### config.mk
export PLATFORM = ihp-sg13g2
export DESIGN_NAME = instruction_fetch_sequencer
export DESIGN_NICKNAME = d
export VERILOG_FILES = /design/src/rtl/fetch_pkg.sv /design/src/rtl/fetch_timeout_ctr.sv /design/src/rtl/instruction_fetch_sequencer.sv
export SDC_FILE = /design/constraint.sdc
export NUM_CORES = 1
export LEC_CHECK = 0
export ABC_AREA = 1
export CORE_ASPECT_RATIO = 0.75
export CORE_MARGIN = 22
export CORE_UTILIZATION = 45
export DETAILED_ROUTE_END_ITERATION = 7
export DONT_BUFFER_PORTS = 1
export SLEW_MARGIN = 10
export SYNTH_ARGS = -nofsm -noshare
export SYNTH_HDL_FRONTEND = slang
export SYNTH_SLANG_ARGS = --single-unit
### constraint.sdc
create_clock -name Clock -period 1.9 [get_ports Clock]
set_clock_uncertainty 0.2 [all_clocks]
set_input_delay 0.19 -clock Clock [delete_from_list [all_inputs] [get_ports Clock]]
set_output_delay 0.19 -clock Clock [all_outputs]
set_load 0.02 [all_outputs]
### src/rtl/fetch_pkg.sv
// fetch_pkg: shared state encoding and Register16bit FunSel codes
package fetch_pkg;
   typedef enum logic [2:0] {IDLE, RD_FIRST, RD_SECOND, LOAD, ERR} state_t;
   localparam logic [1:0] FS_DEC  = 2'b00;
   localparam logic [1:0] FS_INC  = 2'b01;
   localparam logic [1:0] FS_LOAD = 2'b10;
   localparam logic [1:0] FS_CLR  = 2'b11;
endpackage

### src/rtl/fetch_timeout_ctr.sv
// fetch_timeout_ctr: counts unacknowledged read cycles and flags the cycle that reaches the limit
module fetch_timeout_ctr #(
   parameter int TIMEOUT = 15
) (
   input  logic Clock,
   input  logic Reset,
   input  logic clr,
   input  logic inc,
   output logic expired
);
   localparam int W = $clog2(TIMEOUT + 1);
   logic [W-1:0] cnt;
   // wait counter, saturating so it can never wrap back below the limit
   always_ff @(posedge Clock)
      if (Reset || clr) cnt <= '0;
      else if (inc && cnt != W'(TIMEOUT)) cnt <= cnt + 1'b1;
   // the increment in this cycle is the one that brings the count to TIMEOUT
   assign expired = inc && (cnt == W'(TIMEOUT - 1));
endmodule

### src/rtl/instruction_fetch_sequencer.sv
// instruction_fetch_sequencer: two byte reads at PC, PC increment per byte, one IR load
module instruction_fetch_sequencer
   import fetch_pkg::*;
#(
   parameter int TIMEOUT       = 15,
   parameter bit LITTLE_ENDIAN = 1'b1
) (
   input  logic        Clock,
   input  logic        Reset,
   input  logic        Start,
   input  logic [15:0] PC,
   output logic [15:0] MemAddr,
   output logic        MemRd,
   input  logic        MemAck,
   input  logic [7:0]  MemData,
   output logic        PCE,
   output logic [1:0]  PCFunSel,
   output logic        IRE,
   output logic [1:0]  IRFunSel,
   output logic [15:0] IRData,
   output logic        Busy,
   output logic        Done,
   output logic        Err
);
   state_t      state, state_nxt;
   logic [7:0]  buf0;
   logic [15:0] word;
   logic        rd, expired;
   assign rd = (state == RD_FIRST) || (state == RD_SECOND);
   fetch_timeout_ctr #(.TIMEOUT(TIMEOUT)) u_ctr (
      .Clock   (Clock),
      .Reset   (Reset),
      .clr     (!rd || MemAck),
      .inc     (rd && !MemAck),
      .expired (expired)
   );
   // state register
   always_ff @(posedge Clock)
      state <= Reset ? IDLE : state_nxt;
   // byte capture; the word is assembled on the second byte so IRData keeps the last complete fetch
   always_ff @(posedge Clock)
      if (Reset) begin
         buf0 <= '0;
         word <= '0;
      end else if (state == RD_FIRST && MemAck) begin
         buf0 <= MemData;
      end else if (state == RD_SECOND && MemAck) begin
         word <= LITTLE_ENDIAN ? {MemData, buf0} : {buf0, MemData};
      end
   // next state and outputs; an acknowledge wins over a simultaneous timeout
   always_comb begin
      state_nxt = state;
      case (state)
         IDLE:      state_nxt = Start ? RD_FIRST : IDLE;
         RD_FIRST:  state_nxt = MemAck ? RD_SECOND : (expired ? ERR : RD_FIRST);
         RD_SECOND: state_nxt = MemAck ? LOAD : (expired ? ERR : RD_SECOND);
         default:   state_nxt = IDLE;
      endcase
      MemRd    = rd;
      MemAddr  = rd ? PC : 16'h0000;
      PCE      = rd && MemAck;
      PCFunSel = PCE ? FS_INC : FS_DEC;
      IRE      = state == LOAD;
      IRFunSel = IRE ? FS_LOAD : FS_DEC;
      IRData   = word;
      Busy     = state != IDLE;
      Done     = state == LOAD;
      Err      = state == ERR;
   end
endmodule

== Word-level counts from Yosys, hierarchy flattened ==
Cells that the tools add are included.

* Output and inout port bits: 42
* Register bits: 31
* Logic and storage cells: 35
* Bits of input ports: 28

* Equal/unequal tests: 6
* Bitwise logic cells: 1
* Multiplexer cells: 9
* $add $sub $neg: 1
* Reduce and logical (&&, ||, !) cells: 14

{| class="wikitable"
|+ Operators by type and width
! operator !! number
|-
| 2-to-1 mux 16 bit || 1
|-
| 2-to-1 mux 3 bit || 4
|-
| case mux 3 bit (3 select lines) || 1
|-
| equality test 3 x 2 -> 1 bit, second input constant || 2
|-
| logical AND 1 bit || 6
|-
| adder 4 x 1 -> 4 bit, second input constant || 1
|-
| equality test 4 bit, second input constant || 1
|-
| inequality test 4 bit, second input constant || 1
|-
| equality test 3 x 1 -> 1 bit, second input constant || 1
|-
| equality test 3 bit, second input constant || 1
|-
| zero test 3 bit || 1
|-
| logical OR 1 bit || 3
|-
| nonzero test 3 bit || 1
|-
| zero test 1 bit || 2
|-
| 2-to-1 mux 1 bit || 2
|-
| 2-to-1 mux 2 bit || 1
|-
| AND reduction 2 bit || 1
|-
| NOT 1 bit || 1
|}

== Depth between registers and ports, before layout ==
Gate-level depths: netlist of the first run.

* Depth after elaboration: 7
* Mapped depth: 7
* Mapped depth without buffers: 7

== By module ==
Synthesis of the first run repeated with hierarchy kept, for this count alone.

* Cells, all modules: 236
* Area total of the unflattened synthesis: 3200.6 um2

{| class="wikitable"
|+ Modules (own cells, without submodules)
! module !! cells each !! times used !! area an instance (um2) !! seq. area each (um2)
|-
| instruction_fetch_sequencer || 207 || 1 || 2812.3 || 1322.7
|-
| fetch_timeout_ctr || 29 || 1 || 388.3 || 196.0
|}

== Worst setup path before layout of the first run ==
OpenSTA, ideal clock, no wires.

* Path kind: flip-flop to output port
* Start: reg state[0]
* End: out MemAddr[10]
* Data required time: 1510 ps
* Buffers on the path: 1
* Path slack: 637 ps
* Arrival time: 873 ps
* Cell stages (with the launch flop): 7
* Cell sequence: dfrbpq_1 inv_2 nand3_1 nand2_2 inv_1 buf_2 nor2b_1

* Word-level cells in the longest chain between the ends: 3
* Elaborated cells between the ends (all ways): 4
* Those cells by class: 2 x eq/ne; 1 x mux; 1 x reduce/logical

{| class="wikitable"
|+ RTL lines
! what !! RTL line !! source
|-
| start: declaration || instruction_fetch_sequencer.sv:25 || <nowiki>state_t state, state_nxt;</nowiki>
|-
| start signal: assignment || instruction_fetch_sequencer.sv:39 || <nowiki>state <= Reset ? IDLE : state_nxt;</nowiki>
|-
| equality test 3 x 1 -> 1 bit or equality test 3 x 2 -> 1 bit (tied branches) || instruction_fetch_sequencer.sv:29 || <nowiki>assign rd = (state == RD_FIRST) || (state == RD_SECOND);</nowiki>
|-
| logical OR 1 bit (*) || instruction_fetch_sequencer.sv:29 ||
|-
| net MemRd || instruction_fetch_sequencer.sv:13 || <nowiki>output logic MemRd,</nowiki>
|-
| 2-to-1 mux 16 bit (*) || instruction_fetch_sequencer.sv:60 || <nowiki>MemAddr = rd ? PC : 16'h0000;</nowiki>
|-
| end: declaration || instruction_fetch_sequencer.sv:12 || <nowiki>output logic [15:0] MemAddr,</nowiki>
|}

Mark *: on every way through the listed nets, which the timed path passes. The rest lies on a longest branch.

== Worst setup path after layout of the first run ==
* Start: reg state[0]
* End: out MemAddr[6]

Same word-level chain as after synthesis.

==> results of run 1 <==
flip-flops by register name, summed over array words and instances, names as in the netlist:
name       flops
state          3
u_ctr.cnt      4
IRData        16
buf0           8
layout make-up:
class / count / area share
Multi-Input combinational cell: 100 / 0.294
Timing Repair Buffer: 25 / 0.0882
Clock inverter: 1 / 0.00164
Tie cell: 33 / 0.0723
Clock buffer: 9 / 0.0395
Inverter: 26 / 0.0455
Sequential cell: 31 / 0.459
worst paths after layout:
| kind | from | to | slack [ps] | cells past startpoint |
|---|---|---|---|---|
| worst min register to register | buf0[1] | IRData[1] | 100 | 2 |
| worst min-delay path | MemAck | buf0[2] | 50 | 2 |
| worst max-delay path | state[0] | MemAddr[6] | 130 | 7 |
| worst max register to register | state[0] | IRData[11] | 400 | 7 |
synth_stat cells:
cell type and instances:
dfrbpq_1 31, o21ai_1 25, inv_1 23, nor2b_1 18, a21oi_1 14, a21oi_2 14
nor2_1 8, nand2_1 7, buf_1 6, nand3_1 5, buf_2 3, buf_8 3
inv_2 2, nand2b_1 2, nor3_1 2, xnor2_1 2, and3_1 1, buf_4 1
inv_4 1, nand2_2 1, nor2_2 1, tiehi 1, tielo 1
through the flow:
| stage | setup WS (ps) | hold WS, ps | power [mW] |
|---|---|---|---|
| finish | 125 | 46.7 | 1.54 |
| global route | 17.5 | 57.2 | 1.61 |
| CTS | 129 | 42.7 | 1.55 |
| detailed placement | 371 | 88.4 | 1.21 |
| global placement | 447 | 80.1 | 1.21 |
| floorplan | 637 | 67.1 | 1.17 |
per-layer routing:
layer	wire (µm)	vias up	GRT usage
Metal5	0	-	0
Metal4	5	0	0
Metal3	2730	2	0.0857
Metal2	3010	526	0.138
Metal1	-	645	-
cells in the final DEF, fill, tap and decap left out, types with 6 or more instances in the layout:
cell type      netlist  routed
a21oi_1             14      14
a21oi_2             14      14
buf_1                6       8
buf_2                3       6
buf_4                1       9
dfrbpq_1            31      31
dlygate4sd3_1        0      11
inv_1               23      24
nand2_1              7       7
nor2_1               8       8
nor2b_1             18      18
o21ai_1             25      25
tiehi                1      31
power by group:
| part | switching [mW] | internal, mW |
|---|---|---|
| combinational | 0.166 | 0.0660 |
| sequential | 0.0344 | 0.953 |
| clock | 0.149 | 0.174 |
logic make-up (layout without fill, tap and decap cells):
family / Yosys count / after routing
AOI/OAI and AO/OA: 53 / 53
xor gates and xnor gates: 2 / 2
buffers and inverters: 39 / 61
DFF: 31 / 31
other: 2 / 33
and+or+nand+nor: 45 / 45
worst register-to-register path: stages (launching register included):
cell      delay, ps
dfrbpq_1        220
inv_2            40
nand3_1         160
nor2_2          220
buf_2           200
buf_2           170
buf_1           130
a21oi_2          60
==> results_dict.tcl, run 1 <==
set metrics [dict create \
    final_cells 225 \
    die_w_um 135 \
    area_growth_pct 17.7 \
    yosysTopAreaCellShare 0.540 \
    max_slew_margin 0.857 \
    synth_compound_area_frac 0.198 \
    drv_fanout 0 \
    drc 0 \
    postCtsHoldBufs 11 \
    dpl_cell_area_um2 3000 \
    crit_chain "inv_2 > nand3_1 > nand2_2 > inv_1 > buf_1 > buf_1 > nor2b_1" \
    critPathMostFrequentCell "buf_1" \
    cp.arrival_ps 1380 \
    ant_nets 0 \
    multi_input_area_um2 974 \
    path_class "flip-flop to output pin" \
    drt-pass1-iter-count 3 \
    viasPerCell 5.21 \
    post_cts_resized 0 \
    grt_remaining_overflow 0 \
    leakage_nw 174 \
    muxShareOfSynthArea 0 \
    drive_gt1_frac 0.151 \
    synth_comb_area_leader "compound AO/OA/AOI/OAI gates" \
    worstMarginPinSlew_ps 358 \
    root_buffer "buf_4" \
    grt_max_degree 9 \
    fillers 336 \
    ir_drop_uv 2160 \
    die_area_um2 15200 \
    taps 0 \
    ys_ff_latch 31 \
    stdcell_area_um2 3310 \
    finalSetupTns_ps 0 \
    max_clock_freq_ghz 0.563 \
    initial_core_util 0.480 \
    powerDensity_nw_per_um2 466 \
    min_path_type "input port to flip-flop" \
    yosysSeqAreaShare 0.540 \
    timing.final.max_slew_violations 0 \
    io-pin-count 70 \
    fin_nets 254 \
    crit_fanout 8 \
    outcome "completed" \
    max_stage_delay_ps 220 \
    max_cap_violations 0 \
    place.gp.congestion 0.648 \
    n_antenna_cell 0 \
    post-cts-setup-buffers 0 \
    cts_buffers 9 \
    synth_area_leader_cell "dfrbpq_1" \
    cp-start-kind "flip-flop" \
    synthTopCellsByArea "dfrbpq_1 54%, o21ai_1 8.1%, a21oi_2 7.2%" \
    cpMaxStageDelayCell "dfrbpq_1" \
    fin_util 0.565 \
    clkLatencyLatePin_ps 220 \
    yosysUniqueCellTypes 23 \
    wl_per_cell_um 25.6 \
    netlist_area_um2 2810 \
    clock-sinks 31 \
    wirelength_um 5750 \
    yosys.area_share.xor_xnor 0.0103 \
    yosys.area_share.simple 0.138 \
    numPortBuffers 0 \
    row_count 17 \
    antenna_found_initial 0 \
    hpwl_um 4700 \
    cp_num_buf_inv 4 \
    core_um2 5860 \
    final-seq-area_um2 1520 \
    num_vias 1173 \
    cts_tree "built" \
    grt_pass1_wl_um 8700 \
    clkTransAtPathRegs_ps 30 \
    avgSynthCellArea_um2 16.4 \
    crit_path_end_kind "output pin" \
    fin_crit_ps 1770 \
    netlist_instances 172 \
    finalSetupViolCount 0 \
    cp_top_family "simple AND/OR/NAND/NOR gates" \
    grt_pass1_vias 1240 \
    dp.cells 204 \
    ys.warnings.count 1 \
    cts_max_path_buffers 2 \
    rsz0062_at_grt "false" \
    hold_viol_final 0 \
    drt_iter0_drc 58 \
    grtUsageTotal 0.0543 \
    die_h_um 112 \
    cp_data_required_time_ps 1510 \
    ctsHtreeMaxLevel 3 \
    post-route-period-util 0.934 \
]
Note: power is estimated with default switching activity, not from simulation.
==> run 2: changes to the inputs <==
- clock period: 1.9 -> 2.3 ns (I/O delays scaled with it)
==> run 2 against run 1 <==
Flip-flop and latch count unchanged. Die area unchanged. Worst hold slack worse by 12 ps. Register-to-register slack better by 190 ps. Non-clock buffer count down 1. Global-route usage down 0.33 points. First-iteration DRC count down 19%. Clock-buffer cell count unchanged. Critical path type unchanged. Utilization down 0.15 points. Critical path depth unchanged. Largest power group unchanged.
==> results_dict.tcl, run 2 (synthesis gave the netlist of run 1 again) <==
set metrics [dict create \
    clkLatencyLatePin_ps 210 \
    max_stage_delay_ps 230 \
    die_w_um 135 \
    finalSetupViolCount 0 \
    largest_reg_flops 16 \
    use_metal2 0.120 \
    die_area_um2 15200 \
    drc 0 \
    min_path_type "input port to flip-flop" \
    viasPerCell 5.37 \
    rsz0062_at_grt "false" \
    timing.final.max_slew_violations 0 \
    drive_gt1_frac 0.125 \
    die_h_um 112 \
    post_cts_resized 0 \
    row_count 17 \
    max_clock_freq_ghz 0.542 \
    critPathMostFrequentCell "buf_1" \
    wl_per_cell_um 24.6 \
    outcome "completed" \
    path_class "flip-flop to output pin" \
    initial_core_util 0.480 \
    cp_data_required_time_ps 1870 \
    root_buffer "buf_4" \
    max_slew_margin 0.868 \
    cts_max_path_buffers 2 \
    place.gp.congestion 0.648 \
    ctsHtreeMaxLevel 3 \
    powerDensity_nw_per_um2 386 \
    grt_pass1_vias 1170 \
    cpMaxStageDelayCell "dfrbpq_1" \
    num_vias 1203 \
    worstMarginPinSlew_ps 331 \
    busiest_layer "Metal2" \
    crit_chain "inv_2 > nand3_1 > nand2_2 > inv_1 > buf_1 > buf_1 > nor2b_1" \
    hold_viol_final 0 \
    grt_pass1_wl_um 8120 \
    ant_nets 0 \
    max_cap_violations 0 \
    grt_max_degree 9 \
    clock-sinks 31 \
    cp-start-kind "flip-flop" \
    drt-pass1-iter-count 4 \
    drv_fanout 0 \
    fin_crit_ps 1850 \
    grt_use_metal4 0 \
    cts_buffers 9 \
    crit_fanout 8 \
    cts_tree "built" \
    grt_remaining_overflow 0 \
    grt_use_metal3 0.0876 \
    mostFrequentLayoutCells "31 x dfrbpq_1, 31 x tiehi, 25 x o21ai_1" \
    grtUsageTotal 0.0510 \
    crit_path_end_kind "output pin" \
    antenna_found_initial 0 \
    clkTransAtPathRegs_ps 40 \
    core_um2 5860 \
    io-pin-count 70 \
    wirelength_um 5510 \
    finalSetupTns_ps 0 \
    holdWs_ps 34.9 \
    taps 0 \
    fillers 332 \
    numPortBuffers 0 \
    drt_iter0_drc 47 \
    cp.arrival_ps 1420 \
    hpwl_um 4460 \
    ir_drop_uv 2260 \
    fin_nets 253 \
    post-route-period-util 0.803 \
    n_antenna_cell 0 \
    leakage_nw 172 \
    area_growth_pct 17.3 \
]
==> run 2: cell count changes in the layout (fill, tap and decap cells not counted) <==
cell           previous run  this run
buf_2                     6         0
dlygate4sd3_1            11        12
buf_1                     8        12
==> run 2: per-layer routing <==
layer	part of all wire	routed length, µm
Metal2	0.49	2730
Metal3	0.49	2720
Metal4	0.012	66
Metal5	0	0
==> run 2: where the power goes <==
| part | internal (mW) | switching (mW) |
|---|---|---|
| logic | 0.0562 | 0.135 |
| clock network | 0.144 | 0.123 |
| registers | 0.787 | 0.0281 |
| total | 0.987 | 0.286 |
==> run 2: per-stage QoR <==
stage                     cell area, µm²  utilization  cells  power [mW]  setup slack (ps)
after floorplan                     3040            -    203       0.970               997
after global placement              2970        0.507    202       0.994               808
after detailed placement            2970        0.507    202        1.00               687
after CTS                           3300        0.563    224        1.29               438
after global routing                3300        0.563    224        1.33               327
final                               3300        0.563    224        1.27               453
==> run 2: critical path: cells and delay by family, from the launching register on <==
family | cells | cell delay [ps]
simple gates | 3 | 550
buf+inv | 4 | 420
flops | 1 | 230
==> run 2: layout make-up <==
class,count,area [µm²],area share
flip-flops and latches,31,1520,0.460
multi-input cells,100,974,0.295
repair buffers,24,283,0.0857
tie cells,33,240,0.0725
inverters,26,151,0.0456
clock buffers,9,131,0.0396
clock inverters,1,5.44,0.00165
==> run 2: final timing paths <==
check	slack (ps)	to	cells after the start	startpoint
worst max-delay path	450	MemAddr[6]	7	state[0]
worst min-delay path	30	u_ctr.cnt[2]	3	MemAck
worst max register to register	590	IRData[10]	7	state[0]
worst min register to register	90	IRData[5]	2	buf0[5]
==> run 2: repair_timing <==
| action | CTS | global route |
|---|---|---|
| hold buffers | 12 | 0 |
| setup endpoints to repair | 0 | 0 |
| setup buffers | 0 | 0 |
| endpoints found under the hold margin | 19 | 0 |
==> run 3: changes to the inputs <==
- clock period: 2.3 -> 1.7 ns (I/O delays scaled with it)
==> run 3 against run 2 <==
First-iteration DRC count increased by 13%. Flip-flop and latch count did not move. Clock power is 35% higher. Register-to-register slack lost 450 ps. Sequential share of layout area down 0.55 points. Non-clock buffer count up 3. Via count decreased by 3.7%. Cell count grew 1.3%. Clock-buffer cell count unchanged. Worst setup slack worse by 350 ps. Largest power group unchanged.
==> results_dict.tcl, run 3 (synthesis gave the netlist of run 1 again) <==
set metrics [dict create \
    viasPerCell 5.11 \
    grt_use_metal4 0 \
    wl_metal4_um 85 \
    io-pin-count 70 \
    finalSetupTns_ps 0 \
    die_h_um 112 \
    leakage_nw 175 \
    cp-start-kind "flip-flop" \
    worstMarginPinSlew_ps 316 \
    post-cts-setup-buffers 0 \
    clock-sinks 31 \
    powerDensity_nw_per_um2 518 \
    place.gp.congestion 0.649 \
    use_metal2 0.137 \
    path_class "flip-flop to output pin" \
    crit_fanout 7 \
    fin_nets 256 \
    dpl_cell_area_um2 3020 \
    taps 0 \
    wl_per_cell_um 25.2 \
    numPortBuffers 0 \
    ant_nets 0 \
    antenna_found_initial 0 \
    grtUsageTotal 0.0531 \
    cts_tree "built" \
    max_cap_violations 0 \
    clkTransAtPathRegs_ps 40 \
    min_path_type "input port to flip-flop" \
    row_count 17 \
    max_clock_freq_ghz 0.627 \
    grt_remaining_overflow 0 \
    max_stage_delay_ps 220 \
    largest_reg_flops 16 \
    core_um2 5860 \
    cts_max_path_buffers 2 \
    ctsHtreeMaxLevel 3 \
    wl_metal2_um 3020 \
    wirelength_um 5720 \
    mostFrequentLayoutCells "31 x dfrbpq_1, 31 x tiehi, 25 x o21ai_1" \
    max_slew_margin 0.874 \
    n_antenna_cell 0 \
    holdWs_ps 84.3 \
    grt_use_metal3 0.0821 \
    multi_input_area_um2 982 \
    hpwl_um 4720 \
    initial_core_util 0.480 \
    rsz0062_at_grt "true" \
    stdcell_area_um2 3340 \
    num_vias 1159 \
    cp_data_required_time_ps 1330 \
    dr_wl_metal3_um 2620 \
    drt-pass1-iter-count 4 \
    grt_max_degree 9 \
    hold_viol_final 0 \
    die_area_um2 15200 \
    root_buffer "buf_4" \
    power_mw 1.73 \
    final-seq-area_um2 1520 \
    crit_chain "inv_2 > nand3_1 > nand2_2 > inv_1 > buf_1 > nor2b_1" \
    drv_fanout 0 \
    outcome "completed" \
    grt_pass1_wl_um 8370 \
    cts_buffers 9 \
    clkLatencyLatePin_ps 210 \
    die_w_um 135 \
    grt_pass1_vias 1172 \
    drt_iter0_drc 53 \
    crit_path_end_kind "output pin" \
    cp.arrival_ps 1230 \
    drc 0 \
    fillers 322 \
    area_growth_pct 18.8 \
    busiest_layer "Metal2" \
    timing.final.max_slew_violations 0 \
    fin_crit_ps 1600 \
    post-route-period-util 0.939 \
    ir_drop_uv 3610 \
    drive_gt1_frac 0.145 \
    cpMaxStageDelayCell "dfrbpq_1" \
    finalSetupViolCount 0 \
]
run 3: through the flow:
step	util	setup WS, ps	std cells
finish	0.570	104	227
global route	0.570	-24.1	227
CTS	0.569	94.7	227
detailed placement	0.515	336	206
global placement	0.515	382	206
floorplan	-	457	203
run 3: layer usage:
metal   vias to the layer above  part of all wire
Metal1                      649                 -
Metal2                      495              0.53
Metal3                       15              0.46
Metal4                        0             0.015
Metal5                        -                 0
run 3: worst max-delay path: cells and delay by family (launching register included):
kind	cells	cell delay, ps
flip-flops	1	220
buffers and inverters	3	260
AND/OR/NAND/NOR	3	540
run 3: cell type report:
cell class | instances | share of cell area
Clock inverter | 1 | 0.00163
Timing Repair Buffer | 27 | 0.0945
Multi-Input combinational cell | 100 | 0.294
Inverter | 26 | 0.0451
Clock buffer | 9 | 0.0391
Sequential cell | 31 | 0.454
Tie cell | 33 | 0.0717
run 3: power by group:
group          total (mW)  internal, mW  switching (mW)
registers            1.10          1.07          0.0384
logic               0.268        0.0807           0.187
clock network       0.360         0.195           0.165
total                1.73          1.34           0.391
run 3: final timing paths:
kind / depth (start not counted) / slack, ps / endpoint / startpoint
hold reg to reg: 2 / 100 / IRData[1] / buf0[1]
setup reg to reg: 7 / 140 / state[0] / state[0]
setup / recovery: 6 / 100 / MemAddr[15] / state[0]
hold / removal: 3 / 80 / buf0[3] / MemAck
run 3: what timing repair did:
item	4_1_cts	5_1_grt
setup endpoints to repair	0	10
hold buffers	11	0
resized for setup	0	2
hold endpoints to repair	23	0
